[src/rtl/mem_port_arbiter_pkg.sv]
// Shared definitions for the memory port arbiter: FSM state encoding,
// requester identifiers and the address/data width.
package cpu_pkg;

    localparam int ADDR_W = 16;

    // Requester identifiers, also the encoding of the round-robin pointer.
    localparam logic REQ_FETCH = 1'b0;
    localparam logic REQ_DATA  = 1'b1;

    typedef enum logic [1:0] {
        IDLE   = 2'd0,
        ACCESS = 2'd1,
        DONE   = 2'd2
    } state_t;

endpackage

[src/rtl/mem_port_arbiter_if.sv]
// Bundle of requester handshakes and the shared memory port.
//   req/we/addr/wdata 0,1 : requester side (fetch = 0, data = 1)
//   gnt/ack 0,1, rdata    : per-requester grant, completion pulse, read data
//   busy                  : arbiter is not idle
//   memAddr/memRe/memWe/memWData/busD : the single memory port
// Handshake: a requester raises req with addr/we/wdata stable and keeps
// req high until its ack; ack is a single-cycle pulse, rdata is valid
// while ack is high. After ack the requester drops req or presents a new
// request; req seen during the ack cycle is ignored.
interface mem_port_arbiter_if;
    import cpu_pkg::*;

    logic              req0;
    logic              we0;
    logic [ADDR_W-1:0] addr0;
    logic [ADDR_W-1:0] wdata0;
    logic              req1;
    logic              we1;
    logic [ADDR_W-1:0] addr1;
    logic [ADDR_W-1:0] wdata1;
    logic              gnt0;
    logic              gnt1;
    logic              ack0;
    logic              ack1;
    logic [ADDR_W-1:0] rdata;
    logic              busy;
    logic [ADDR_W-1:0] memAddr;
    logic              memRe;
    logic              memWe;
    logic [ADDR_W-1:0] memWData;
    logic [ADDR_W-1:0] busD;

    // Arbiter side.
    modport slave (
        input  req0, we0, addr0, wdata0, req1, we1, addr1, wdata1, busD,
        output gnt0, gnt1, ack0, ack1, rdata, busy,
               memAddr, memRe, memWe, memWData
    );

    // Requester/memory side.
    modport master (
        output req0, we0, addr0, wdata0, req1, we1, addr1, wdata1, busD,
        input  gnt0, gnt1, ack0, ack1, rdata, busy,
               memAddr, memRe, memWe, memWData
    );

endinterface

[src/rtl/mem_port_arbiter_rr_pick2.sv]
// Combinational two-way round-robin picker.
//   req0, req1 : pending requests
//   last       : requester served most recently
//   valid      : at least one request pending
//   winner     : requester to serve (REQ_FETCH / REQ_DATA)
module rr_pick2
    import cpu_pkg::*;
(
    input  logic req0,
    input  logic req1,
    input  logic last,
    output logic valid,
    output logic winner
);

    always_comb begin
        valid  = req0 | req1;
        winner = REQ_FETCH;
        if (req0 && req1) begin
            // On a tie the requester that was not served last goes next.
            winner = ~last;
        end else if (req1) begin
            winner = REQ_DATA;
        end
    end

endmodule

[src/rtl/mem_port_arbiter.sv]
// Arbitrates the single memory port between instruction fetch (0) and
// data access (1). Each access runs IDLE -> ACCESS -> DONE; ACCESS lasts
// WAIT_CYCLES+1 cycles, DONE carries the one-cycle ack.
//   clk, rst  : clock, asynchronous active-high reset
//   bus       : requester handshakes and memory port (slave modport)
//   state_dbg : current FSM state
module mem_port_arbiter
    import cpu_pkg::*;
#(
    parameter int   WAIT_CYCLES = 0,
    parameter logic LAST_INIT   = 1'b1
) (
    input  logic                   clk,
    input  logic                   rst,
    mem_port_arbiter_if.slave      bus,
    output state_t                 state_dbg
);

    state_t            state_q, state_n;
    logic              last_q, last_n;
    logic [3:0]        wait_q, wait_n;
    logic              gnt0_q, gnt0_n, gnt1_q, gnt1_n;
    logic              ack0_q, ack0_n, ack1_q, ack1_n;
    logic              busy_q, busy_n;
    logic              re_q, re_n, we_q, we_n;
    logic [ADDR_W-1:0] addr_q, addr_n, wdata_q, wdata_n, rdata_q, rdata_n;

    logic pick_valid, pick_winner;

    rr_pick2 u_pick (
        .req0   (bus.req0),
        .req1   (bus.req1),
        .last   (last_q),
        .valid  (pick_valid),
        .winner (pick_winner)
    );

    always_ff @(posedge clk or posedge rst) begin
        if (rst) begin
            state_q <= IDLE;
            last_q  <= LAST_INIT;
            wait_q  <= 4'd0;
            gnt0_q  <= 1'b0;
            gnt1_q  <= 1'b0;
            ack0_q  <= 1'b0;
            ack1_q  <= 1'b0;
            busy_q  <= 1'b0;
            re_q    <= 1'b0;
            we_q    <= 1'b0;
            addr_q  <= '0;
            wdata_q <= '0;
            rdata_q <= '0;
        end else begin
            state_q <= state_n;
            last_q  <= last_n;
            wait_q  <= wait_n;
            gnt0_q  <= gnt0_n;
            gnt1_q  <= gnt1_n;
            ack0_q  <= ack0_n;
            ack1_q  <= ack1_n;
            busy_q  <= busy_n;
            re_q    <= re_n;
            we_q    <= we_n;
            addr_q  <= addr_n;
            wdata_q <= wdata_n;
            rdata_q <= rdata_n;
        end
    end

    always_comb begin
        state_n = state_q;
        last_n  = last_q;
        wait_n  = wait_q;
        gnt0_n  = gnt0_q;
        gnt1_n  = gnt1_q;
        ack0_n  = ack0_q;
        ack1_n  = ack1_q;
        busy_n  = busy_q;
        re_n    = re_q;
        we_n    = we_q;
        addr_n  = addr_q;
        wdata_n = wdata_q;
        rdata_n = rdata_q;
        unique case (state_q)
            IDLE: begin
                if (pick_valid) begin
                    addr_n  = pick_winner ? bus.addr1  : bus.addr0;
                    wdata_n = pick_winner ? bus.wdata1 : bus.wdata0;
                    we_n    = pick_winner ? bus.we1    : bus.we0;
                    re_n    = ~(pick_winner ? bus.we1  : bus.we0);
                    gnt0_n  = (pick_winner == REQ_FETCH);
                    gnt1_n  = (pick_winner == REQ_DATA);
                    busy_n  = 1'b1;
                    last_n  = pick_winner;
                    wait_n  = 4'(WAIT_CYCLES);
                    state_n = ACCESS;
                end
            end
            ACCESS: begin
                if (wait_q != 4'd0) begin
                    wait_n = wait_q - 4'd1;
                end else begin
                    // Last access cycle: busD is sampled on this edge.
                    if (re_q) begin
                        rdata_n = bus.busD;
                    end
                    re_n    = 1'b0;
                    we_n    = 1'b0;
                    addr_n  = '0;
                    wdata_n = '0;
                    ack0_n  = gnt0_q;
                    ack1_n  = gnt1_q;
                    state_n = DONE;
                end
            end
            DONE: begin
                ack0_n  = 1'b0;
                ack1_n  = 1'b0;
                gnt0_n  = 1'b0;
                gnt1_n  = 1'b0;
                busy_n  = 1'b0;
                state_n = IDLE;
            end
            default: begin
                state_n = IDLE;
            end
        endcase
    end

    assign bus.gnt0     = gnt0_q;
    assign bus.gnt1     = gnt1_q;
    assign bus.ack0     = ack0_q;
    assign bus.ack1     = ack1_q;
    assign bus.busy     = busy_q;
    assign bus.rdata    = rdata_q;
    assign bus.memAddr  = addr_q;
    assign bus.memRe    = re_q;
    assign bus.memWe    = we_q;
    assign bus.memWData = wdata_q;
    assign state_dbg    = state_q;

endmodule

[src/flat_wrapper.sv]
// flat-port wrapper written by rule: the top's interface ports become plain ports
module mem_port_arbiter_flat import cpu_pkg::*;
#(
    parameter int   WAIT_CYCLES = 0,
    parameter logic LAST_INIT   = 1'b1
)
  (clk, rst, state_dbg, bus_req0, bus_we0, bus_addr0, bus_wdata0, bus_req1, bus_we1, bus_addr1, bus_wdata1, bus_busD, bus_gnt0, bus_gnt1, bus_ack0, bus_ack1, bus_rdata, bus_busy, bus_memAddr, bus_memRe, bus_memWe, bus_memWData);
  mem_port_arbiter_if bus_i ();
  input  logic clk;
  input  logic rst;
  output state_t state_dbg;
  input wire logic [$bits(bus_i.req0)-1:0] bus_req0;
  input wire logic [$bits(bus_i.we0)-1:0] bus_we0;
  input wire logic [$bits(bus_i.addr0)-1:0] bus_addr0;
  input wire logic [$bits(bus_i.wdata0)-1:0] bus_wdata0;
  input wire logic [$bits(bus_i.req1)-1:0] bus_req1;
  input wire logic [$bits(bus_i.we1)-1:0] bus_we1;
  input wire logic [$bits(bus_i.addr1)-1:0] bus_addr1;
  input wire logic [$bits(bus_i.wdata1)-1:0] bus_wdata1;
  input wire logic [$bits(bus_i.busD)-1:0] bus_busD;
  output wire logic [$bits(bus_i.gnt0)-1:0] bus_gnt0;
  output wire logic [$bits(bus_i.gnt1)-1:0] bus_gnt1;
  output wire logic [$bits(bus_i.ack0)-1:0] bus_ack0;
  output wire logic [$bits(bus_i.ack1)-1:0] bus_ack1;
  output wire logic [$bits(bus_i.rdata)-1:0] bus_rdata;
  output wire logic [$bits(bus_i.busy)-1:0] bus_busy;
  output wire logic [$bits(bus_i.memAddr)-1:0] bus_memAddr;
  output wire logic [$bits(bus_i.memRe)-1:0] bus_memRe;
  output wire logic [$bits(bus_i.memWe)-1:0] bus_memWe;
  output wire logic [$bits(bus_i.memWData)-1:0] bus_memWData;
  assign bus_i.req0 = bus_req0;
  assign bus_i.we0 = bus_we0;
  assign bus_i.addr0 = bus_addr0;
  assign bus_i.wdata0 = bus_wdata0;
  assign bus_i.req1 = bus_req1;
  assign bus_i.we1 = bus_we1;
  assign bus_i.addr1 = bus_addr1;
  assign bus_i.wdata1 = bus_wdata1;
  assign bus_i.busD = bus_busD;
  assign bus_gnt0 = bus_i.gnt0;
  assign bus_gnt1 = bus_i.gnt1;
  assign bus_ack0 = bus_i.ack0;
  assign bus_ack1 = bus_i.ack1;
  assign bus_rdata = bus_i.rdata;
  assign bus_busy = bus_i.busy;
  assign bus_memAddr = bus_i.memAddr;
  assign bus_memRe = bus_i.memRe;
  assign bus_memWe = bus_i.memWe;
  assign bus_memWData = bus_i.memWData;
  mem_port_arbiter #(.WAIT_CYCLES(WAIT_CYCLES), .LAST_INIT(LAST_INIT)) u_core (.clk(clk), .rst(rst), .bus(bus_i), .state_dbg(state_dbg));
endmodule
[config.mk]
export PLATFORM = ihp-sg13g2
export DESIGN_NAME = mem_port_arbiter_flat
export DESIGN_NICKNAME = d
export VERILOG_FILES = /design/src/rtl/mem_port_arbiter_pkg.sv /design/src/rtl/mem_port_arbiter_if.sv /design/src/rtl/mem_port_arbiter_rr_pick2.sv /design/src/rtl/mem_port_arbiter.sv /design/src/flat_wrapper.sv
export SDC_FILE = /design/constraint.sdc
export NUM_CORES = 1
export LEC_CHECK = 0
export ABC_CLOCK_PERIOD_IN_PS = 3000
export BUFFER_PORTS_ARGS = -buffer_cell sg13g2_buf_4
export CAP_MARGIN = 20
export CORE_MARGIN = 20
export CORE_UTILIZATION = 35
export CTS_CLUSTER_SIZE = 6
export DETAILED_ROUTE_END_ITERATION = 8
export PLACE_DENSITY = 0.57
export SLEW_MARGIN = 40
export SYNTH_ARGS = -nofsm -noshare
export SYNTH_HDL_FRONTEND = slang
export SYNTH_SLANG_ARGS = --single-unit
export TNS_END_PERCENT = 10
[constraint.sdc]
create_clock -name clk -period 3 [get_ports clk]
set_input_delay 0.45 -clock clk [delete_from_list [all_inputs] [get_ports clk]]
set_output_delay 0.45 -clock clk [all_outputs]
set_load 0.01 [all_outputs]
==> impl_metrics.tcl, run 1 <==
set metrics [dict create \
    drt-total-wl_mm 14.54 \
    holdBufCountCts 0 \
    synthToLayoutAreaGrowth_pct 45.51 \
    worst_slew_pin_slew_ns 0.3812 \
    fmax_ghz 0.6294 \
    hold_end "u_core.bus.ack0" \
    ioPinCount 143 \
    synth_common_cells "62 x dfrbpq_1, 45 x o21ai_1, 43 x mux2_1" \
    die-width_um 166.0 \
    nFillCells 857 \
    slew_viol_final 0 \
    cts_setup_buffers 0 \
    tritoncts "built" \
    worstReg2RegStart "u_core.wait_q[0]" \
    yosys.area.top_type "dfrbpq_1" \
    drv_fanout 1 \
    num_antenna_cells 0 \
    die-area_sq_um 27560 \
    post_drt_wl_per_cell_um 31.06 \
    avgSynthCellArea_sq_um 19.10 \
    synth_area_leaders "dfrbpq_1 55%, mux2_1 14%, o21ai_1 7.3%" \
    cap_violations 0 \
    violations "fanout limit" \
    yosysWarnings 1 \
    h-tree-depth 4 \
    cts_resized 0 \
    slew_headroom 0.8480 \
    dr.pass1.iters 4 \
    fin_worst_skew_ns 0.006214 \
    grt_max_degree 17 \
    synthFlopType "dfrbpq_1" \
    final_util 0.5316 \
    syn_inst 291 \
    critPathMaxStageDelay_ns 0.35 \
    tap-cell-count 0 \
    vias 2719 \
    crit_type "reg -> reg" \
    hp-class "reg -> reg" \
    drtIter0Drc 149 \
    endpoint_kind "register" \
    r2r_end "u_core.bus.memAddr[14]" \
    nets 554 \
    cp.required_ns 3.21 \
    critPathSlowestCell "nand3_1" \
    insertion_delay_ns 0.33 \
    min_path_cells 2 \
    synth_largest_type_area_fraction 0.5465 \
    power_density_nw_per_um2 478.6 \
    path_common_cell "buf_1" \
    via_per_inst 5.810 \
    grt_pass1_wl_mm 21.87 \
    cts_buffer_depth 2 \
    cp_cell_sequence "nor2_2 -> nand3_1 -> nand2_2 -> buf_1 -> buf_1 -> mux2_1" \
    start_util 0.3653 \
    core_area_sq_um 15210 \
    grt_pass1_vias 2937 \
    critPathBufInv 2 \
    hold_slack_ns 0.2980 \
    cts_root_buf "buf_4" \
    yosysMostFrequentCell "dfrbpq_1" \
    worstHoldStart "u_core.bus.ack0" \
    leakage_nw 509.5 \
    numCtsBuffers 17 \
    path_delay_family "simple AND/OR/NAND/NOR gates" \
    cp_max_fo 8 \
    rrSetupSlack_ns 1.41 \
    startpoint_type "register" \
    synthDistinctLibCells 25 \
    status "complete, but fails checks" \
    ys_seq_area_frac 0.5465 \
    gp_congestion 0.5629 \
    antenna_left 0 \
    arrival_ns 1.80 \
    synth-seq-cells 62 \
    worst_r2r_path_depth 6 \
    grt_usage 0.07249 \
    antenna_found_initial 0 \
    syn_area_sq_um 5558 \
    timing.final.crit_period_ns 1.589 \
    rsz0062_at_grt "no" \
    timing_hold_violations_final 0 \
    clock-sinks 62 \
    crit_start "u_core.wait_q[0]" \
    drc 0 \
    num_rows 32 \
    die_y_um 166.0 \
    syn_nets 377 \
    finalSetupViolations 0 \
    clk_pin_slew_ns 0.03 \
    hpwlAfterDp_mm 12.02 \
    layout-drive-gt1-share 0.3675 \
    period_share 0.5296 \
    gr-total-overflow 0 \
    irDropWorstVdd_mv 8.332 \
    io_buffers 142 \
    setup_tns_ns 0 \
]
[worst register-to-register path: cells and delay by family (launching register included)]
kind	cells	stage delay (ns)
multiplexers	1	0.21
buffers and inverters	2	0.44
flip-flops	1	0.20
AND/OR/NAND/NOR	3	0.62
[area by class of cell]
type	instances	area, sq um	area share
clock buffer	17	391.9	0.04846
clock inverter	2	10.89	0.001346
inverter	10	59.88	0.007404
multi-input combinational	194	2228	0.2755
sequential	62	3037	0.3756
timing repair buffer	183	2359	0.2917
[how the worst max path moves through the flow]
stage                                    to  slack (ns)  cells past startpoint
floorplan                   u_core.bus.ack0        1.25                      1
global placement      u_core.bus.memAddr[8]        1.23                      8
global route        u_core.bus.memWData[15]        1.21                      6
detailed placement    u_core.bus.memAddr[6]        1.17                      8
finish               u_core.bus.memAddr[14]        1.41                      6
CTS                   u_core.bus.memAddr[0]        1.37                      6
[through the flow]
step           power, W  setup WS, ns  cells  instance area [sq um]
2_1_floorplan  0.002589         1.255    291                   5558
3_3_place_gp   0.003261         1.234    449                   7684
3_5_place_dp   0.003273         1.165    449                   7684
4_1_cts        0.003922         1.374    468                   8087
5_1_grt        0.004083         1.211    468                   8087
6_report       0.003871         1.411    468                   8087
[metal layers]
metal | share of wire | wire (um) | track usage
Metal2 | 0.55 | 8024 | 0.1848
Metal3 | 0.44 | 6351 | 0.1135
Metal4 | 0.011 | 160 | 0
Metal5 | 0 | 0 | 0
[kinds of logic (layout without fill, tap and decap cells)]
kind of cell	after synthesis	after routing	synth area share
and+or+nand+nor	93	93	0.1521
DFF	62	62	0.5465
AOI/OAI and AO/OA	52	52	0.08683
muxes	49	49	0.1619
buffers and inverters	35	212	0.05256
[power breakdown]
part	internal, W	switching [W]
combinational	0.000839	0.000619
clock	0.000403	0.000234
sequential	0.00164	0.000136
[registers in the layout, indices dropped and copies added, names as in the netlist, 2 cells and up]
| name | count |
|---|---|
| u_core.bus.rdata | 16 |
| u_core.wait_q | 4 |
| u_core.bus.memWData | 16 |
| u_core.bus.memAddr | 16 |
| u_core.state_dbg | 2 |
[placed cells by master (no fill, tap or decap), types with 4 or more instances in the layout]
master / count
and2_1: 5
buf_1: 41
buf_4: 143
buf_8: 16
dfrbpq_1: 62
inv_1: 11
mux2_1: 43
mux2_2: 6
nand2_1: 36
nand3_1: 4
nand4_1: 33
o21ai_1: 45
Power figures use the tool's default switching activity.
==> run 2, diff against run 1 <==
Settings changed: ABC_CLOCK_PERIOD_IN_PS 3000 to 1500.
Clock period 3 ns to 1.5 ns, I/O delays scaled along.
==> impl_metrics.tcl, run 2 (same netlist as run 1, synthesis figures left out) <==
set metrics [dict create \
    status "complete, but fails checks" \
    violations "fanout limit" \
    numCtsBuffers 17 \
    cts_resized 0 \
    worstReg2RegStart "u_core.state_dbg[0]" \
    worst_slew_pin_slew_ns 0.2672 \
    slew_viol_final 0 \
    path_delay_family "simple AND/OR/NAND/NOR gates" \
    grt_pass1_wl_mm 21.94 \
    timing.final.crit_period_ns 1.295 \
    grt_usage 0.07189 \
    crit_start "u_core.state_dbg[0]" \
    drt-total-wl_mm 14.26 \
    endpoint_kind "register" \
    gp_congestion 0.5709 \
    layout_commonest_cell "buf_4" \
    r2r_end "u_core.bus.memAddr[0]" \
    power_density_nw_per_um2 954.5 \
    die_y_um 166.0 \
    layout-drive-gt1-share 0.3789 \
    antenna_found_initial 0 \
    antenna_left 0 \
    final_util 0.5378 \
    final_cell_mix "143 x buf_4, 62 x dfrbpq_1, 45 x o21ai_1" \
    cp.depth 5 \
    vias 2734 \
    leakage_nw 508.1 \
    die-width_um 166.0 \
    worst_r2r_path_depth 5 \
    clock-sinks 62 \
    cts_root_buf "buf_4" \
    drtIter0Drc 104 \
    ioPinCount 143 \
    insertion_delay_ns 0.32 \
    slew_headroom 0.8934 \
    tritoncts "built" \
    dr.pass1.iters 5 \
    cp_cell_sequence "nor2b_2 -> nand3_1 -> nand2_2 -> buf_1 -> mux2_1" \
    io_buffers 142 \
    h-tree-depth 4 \
    synthToLayoutAreaGrowth_pct 47.21 \
    core_area_sq_um 15210 \
    crit_end "u_core.bus.memAddr[0]" \
    cp.required_ns 1.71 \
    clk_pin_slew_ns 0.03 \
    crit_type "reg -> reg" \
    die-area_sq_um 27560 \
    start_util 0.3653 \
    total_power_w 0.007809 \
    gr-total-overflow 0 \
    hpwlAfterDp_mm 11.97 \
    critPathSlowestCell "buf_1" \
    irDropWorstVdd_mv 12.71 \
    finalSetupViolations 0 \
    period_share 0.8634 \
    cts_buffer_depth 2 \
    post_drt_wl_per_cell_um 30.02 \
    cap_violations 0 \
    setup_tns_ns 0 \
    grt_pass1_vias 3027 \
    num_antenna_cells 0 \
    dp_cells 456 \
    stdcell_count 475 \
    arrival_ns 1.50 \
    rsz0062_at_grt "no" \
    num_rows 32 \
    drc 0 \
    startpoint_type "register" \
    timing_hold_violations_final 0 \
    cp_max_fo 8 \
    fmax_ghz 0.7721 \
    drv_fanout 1 \
    nets 561 \
    cts_setup_buffers 0 \
    via_per_inst 5.756 \
    tap-cell-count 0 \
    critPathBufInv 1 \
    fin_worst_skew_ns 0.003825 \
    rrSetupSlack_ns 0.20 \
    grt_max_degree 17 \
    critPathMaxStageDelay_ns 0.25 \
    holdBufCountCts 0 \
    hp-class "in -> reg" \
]
-- run 2: final cells by class --
type	instances	area, sq um
sequential	62	3037
timing repair buffer	190	2451
multi-input combinational	194	2228
fill	841	7031
clock inverter	2	10.89
clock buffer	17	391.9
inverter	10	61.69
-- run 2: worst min-delay path by stage --
stage / startpoint / endpoint / slack [ns] / depth (start not counted)
after global placement: u_core.bus.ack1 / u_core.bus.ack1 / 0.28 / 2
after CTS: bus_busD[2] / u_core.bus.rdata[2] / 0.07 / 2
after floorplan: u_core.last_q / u_core.last_q / 0.27 / 2
final: bus_busD[2] / u_core.bus.rdata[2] / 0.09 / 2
after global routing: bus_busD[2] / u_core.bus.rdata[2] / 0.06 / 2
after detailed placement: u_core.bus.ack1 / u_core.bus.ack1 / 0.29 / 2
-- run 2: worst reg2reg max path, delay by kind of cell (launching register included) --
| kind | cells | stage delay [ns] |
|---|---|---|
| and+or+nand+nor | 3 | 0.49 |
| buffers and inverters | 1 | 0.25 |
| DFF | 1 | 0.23 |
| muxes | 1 | 0.21 |
-- run 2: stage by stage --
step | setup slack, ns | cell area [sq um] | hold WS (ns)
4_1_cts | 0.1903 | 8181 | 0.07075
2_1_floorplan | 0.3950 | 5559 | 0.2698
5_1_grt | 0.1205 | 8181 | 0.06244
3_5_place_dp | 0.1796 | 7778 | 0.2871
6_report | 0.2048 | 8181 | 0.08884
3_3_place_gp | 0.2419 | 7778 | 0.2813
-- run 2: power by group --
| group | internal, W | switching (W) |
|---|---|---|
| clock | 0.000805 | 0.000452 |
| combinational | 0.00175 | 0.00124 |
| sequential | 0.00328 | 0.000285 |
-- run 2: metal layers --
layer   vias up  track usage  routed length (um)  share of wire
Metal1     1451            -                   -              -
Metal2     1242       0.1731                7298           0.51
Metal4        0            0                 298          0.021
Metal3       41       0.1204                6664           0.47
Metal5        -            0                   0              0
==> run 3, diff against run 2 <==
Settings changed: SYNTH_HIERARCHICAL set to 1.
==> impl_metrics.tcl, run 3 <==
set metrics [dict create \
    drtIter0Drc 128 \
    drt-total-wl_mm 13.89 \
    p_comb_frac 0.348 \
    timing.final.crit_period_ns 1.369 \
    syn_area_sq_um 5661 \
    timing_hold_violations_final 0 \
    synth-seq-cells 62 \
    fmax_ghz 0.7303 \
    irDropWorstVdd_mv 12.24 \
    power.internal_w 0.005364 \
    tritoncts "built" \
    power_density_nw_per_um2 893.6 \
    swShare 0.2649 \
    die-area_sq_um 27950 \
    insertion_delay_ns 0.33 \
    cts_setup_buffers 0 \
    gr-total-overflow 0 \
    die_y_um 167.2 \
    synth_largest_type_area_fraction 0.5365 \
    min_path_cells 2 \
    yosys.area.top_type "dfrbpq_1" \
    via_per_inst 5.619 \
    worst_r2r_path_depth 4 \
    yosysMostFrequentCell "o21ai_1" \
    synthToLayoutAreaGrowth_pct 44.26 \
    violations "fanout limit" \
    startpoint_type "register" \
    antenna_left 0 \
    cts_resized 0 \
    final_cell_mix "144 x buf_4, 75 x o21ai_1, 62 x dfrbpq_1" \
    cts_buffer_depth 2 \
    gr-usage-metal2 0.1718 \
    antenna_found_initial 0 \
    io_buffers 142 \
    arrival_ns 1.14 \
    grt_max_degree 17 \
    hold_end "u_core/bus.rdata[3]" \
    grt_pass1_wl_mm 21.16 \
    rsz0062_at_grt "no" \
    nets 559 \
    synth_common_cells "75 x o21ai_1, 62 x dfrbpq_1, 52 x mux2_1" \
    stdcell_count 473 \
    synthDistinctLibCells 25 \
    worstReg2RegStart "u_core/state_dbg[1]" \
    endpoint_kind "output pin" \
    num_antenna_cells 0 \
    worstHoldStart "bus_busD[3]" \
    seqPwrFrac 0.479 \
    avgSynthCellArea_sq_um 19.39 \
    dp_cells 454 \
    post_drt_wl_per_cell_um 29.36 \
    core_area_sq_um 15330 \
    leakage_nw 514.4 \
    clk_pin_slew_ns 0.03 \
    globalRoutemetal3Util 0.1067 \
    hp-class "in -> reg" \
    grt_usage 0.06799 \
    nFillCells 864 \
    holdBufCountCts 0 \
    tap-cell-count 0 \
    cts_root_buf "buf_4" \
    clkPwrFrac 0.173 \
    gp_congestion 0.5579 \
    hpwlAfterDp_mm 11.50 \
    cp.required_ns 1.27 \
    crit_type "reg -> out" \
    syn_inst 292 \
    num_rows 32 \
    period_share 0.9129 \
    cp_max_fo 8 \
    dr.pass1.iters 4 \
    layout-drive-gt1-share 0.3615 \
    layout_commonest_cell "buf_4" \
    numCtsBuffers 17 \
    start_util 0.3693 \
    grt_pass1_vias 3004 \
    rrSetupSlack_ns 0.27 \
    p_sw_w 0.001933 \
    vias 2658 \
    finalSetupViolations 0 \
    clock-sinks 62 \
    synth_area_leaders "dfrbpq_1 54%, mux2_1 17%, o21ai_1 12%" \
    worst_slew_pin_slew_ns 0.3438 \
    drv_fanout 1 \
    busiest_layer "Metal2" \
    h-tree-depth 4 \
    cap_violations 0 \
    ys_seq_area_frac 0.5365 \
    die-width_um 167.2 \
    r2r_end "u_core/bus.rdata[14]" \
    syn_nets 378 \
    drc 0 \
    slew_headroom 0.8629 \
    fin_worst_skew_ns 0.006277 \
    yosysWarnings 5 \
    metal4_usage 0.001119 \
    status "complete, but fails checks" \
    setup_tns_ns 0 \
    slew_viol_final 0 \
    ioPinCount 143 \
    final_util 0.5328 \
    synthFlopType "dfrbpq_1" \
    crit_start "u_core/state_dbg[1]" \
]
[run 3: cell types whose count changed in the layout (fill, tap and decap cells not counted), moves of 4 or more]
cell	before	now
mux2_1	43	52
o21ai_1	45	75
nand2_1	36	3
mux2_2	6	0
buf_2	5	9
nand3_1	4	35
nand4_1	33	2
[run 3: power groups by stage]
stage	clock, W	combinational (W)	sequential (W)
after floorplan	0	0.00129	0.00357
final	0.00126	0.00254	0.00350
after detailed placement	0	0.00259	0.00352
after global placement	0	0.00257	0.00351
after global routing	0.00135	0.00280	0.00356
after CTS	0.00128	0.00260	0.00351
[run 3: kinds of logic (layout without fill, tap and decap cells)]
kind of cell / count (synthesis) / in the layout / share of synthesized area
mux: 52 / 52 / 0.1667
flops: 62 / 62 / 0.5365
simple gates: 58 / 58 / 0.09423
compound gates: 83 / 83 / 0.1352
buf+inv: 37 / 218 / 0.06731
[run 3: routing by layer]
layer | vias to the layer above | wire length (um)
Metal2 | 1190 | 7757
Metal4 | 0 | 73
Metal3 | 6 | 6054
Metal5 | - | 0
Metal1 | 1462 | -
[run 3: how the worst max path moves through the flow]
| stage | endpoint | slack, ns | cells after the start |
|---|---|---|---|
| floorplan | u_core/bus.memAddr[10] | 0.49 | 6 |
| global placement | u_core/bus.rdata[10] | 0.26 | 4 |
| detailed placement | u_core/bus.memAddr[5] | 0.25 | 7 |
| CTS | state_dbg[1] | 0.13 | 3 |
| global route | state_dbg[1] | 0.04 | 3 |
| finish | state_dbg[1] | 0.13 | 3 |
[run 3: layout make-up]
| cell class | instances | area, sq um | area share |
|---|---|---|---|
| sequential | 62 | 3037 | 0.3719 |
| clock buffer | 17 | 391.9 | 0.04799 |
| clock inverter | 2 | 10.89 | 0.001333 |
| timing repair buffer | 190 | 2433 | 0.2979 |
| inverter | 9 | 50.80 | 0.006221 |
| multi-input combinational | 193 | 2243 | 0.2746 |
[run 3: critical path: stages, from the launching register on]
cell	delay, ns
dfrbpq_1	0.26
buf_1	0.19
buf_1	0.21
buf_4	0.15
[run 3: through the flow]
| step | hold WS [ns] | setup slack (ns) | power [W] | area (sq um) |
|---|---|---|---|---|
| after CTS | 0.07809 | 0.1317 | 0.007384 | 8167 |
| after global routing | 0.05216 | 0.04392 | 0.007704 | 8167 |
| after global placement | 0.2941 | 0.2566 | 0.006085 | 7764 |
| final | 0.08362 | 0.1306 | 0.007298 | 8167 |
| after floorplan | 0.2731 | 0.4892 | 0.004862 | 5663 |
| after detailed placement | 0.2970 | 0.2454 | 0.006110 | 7764 |
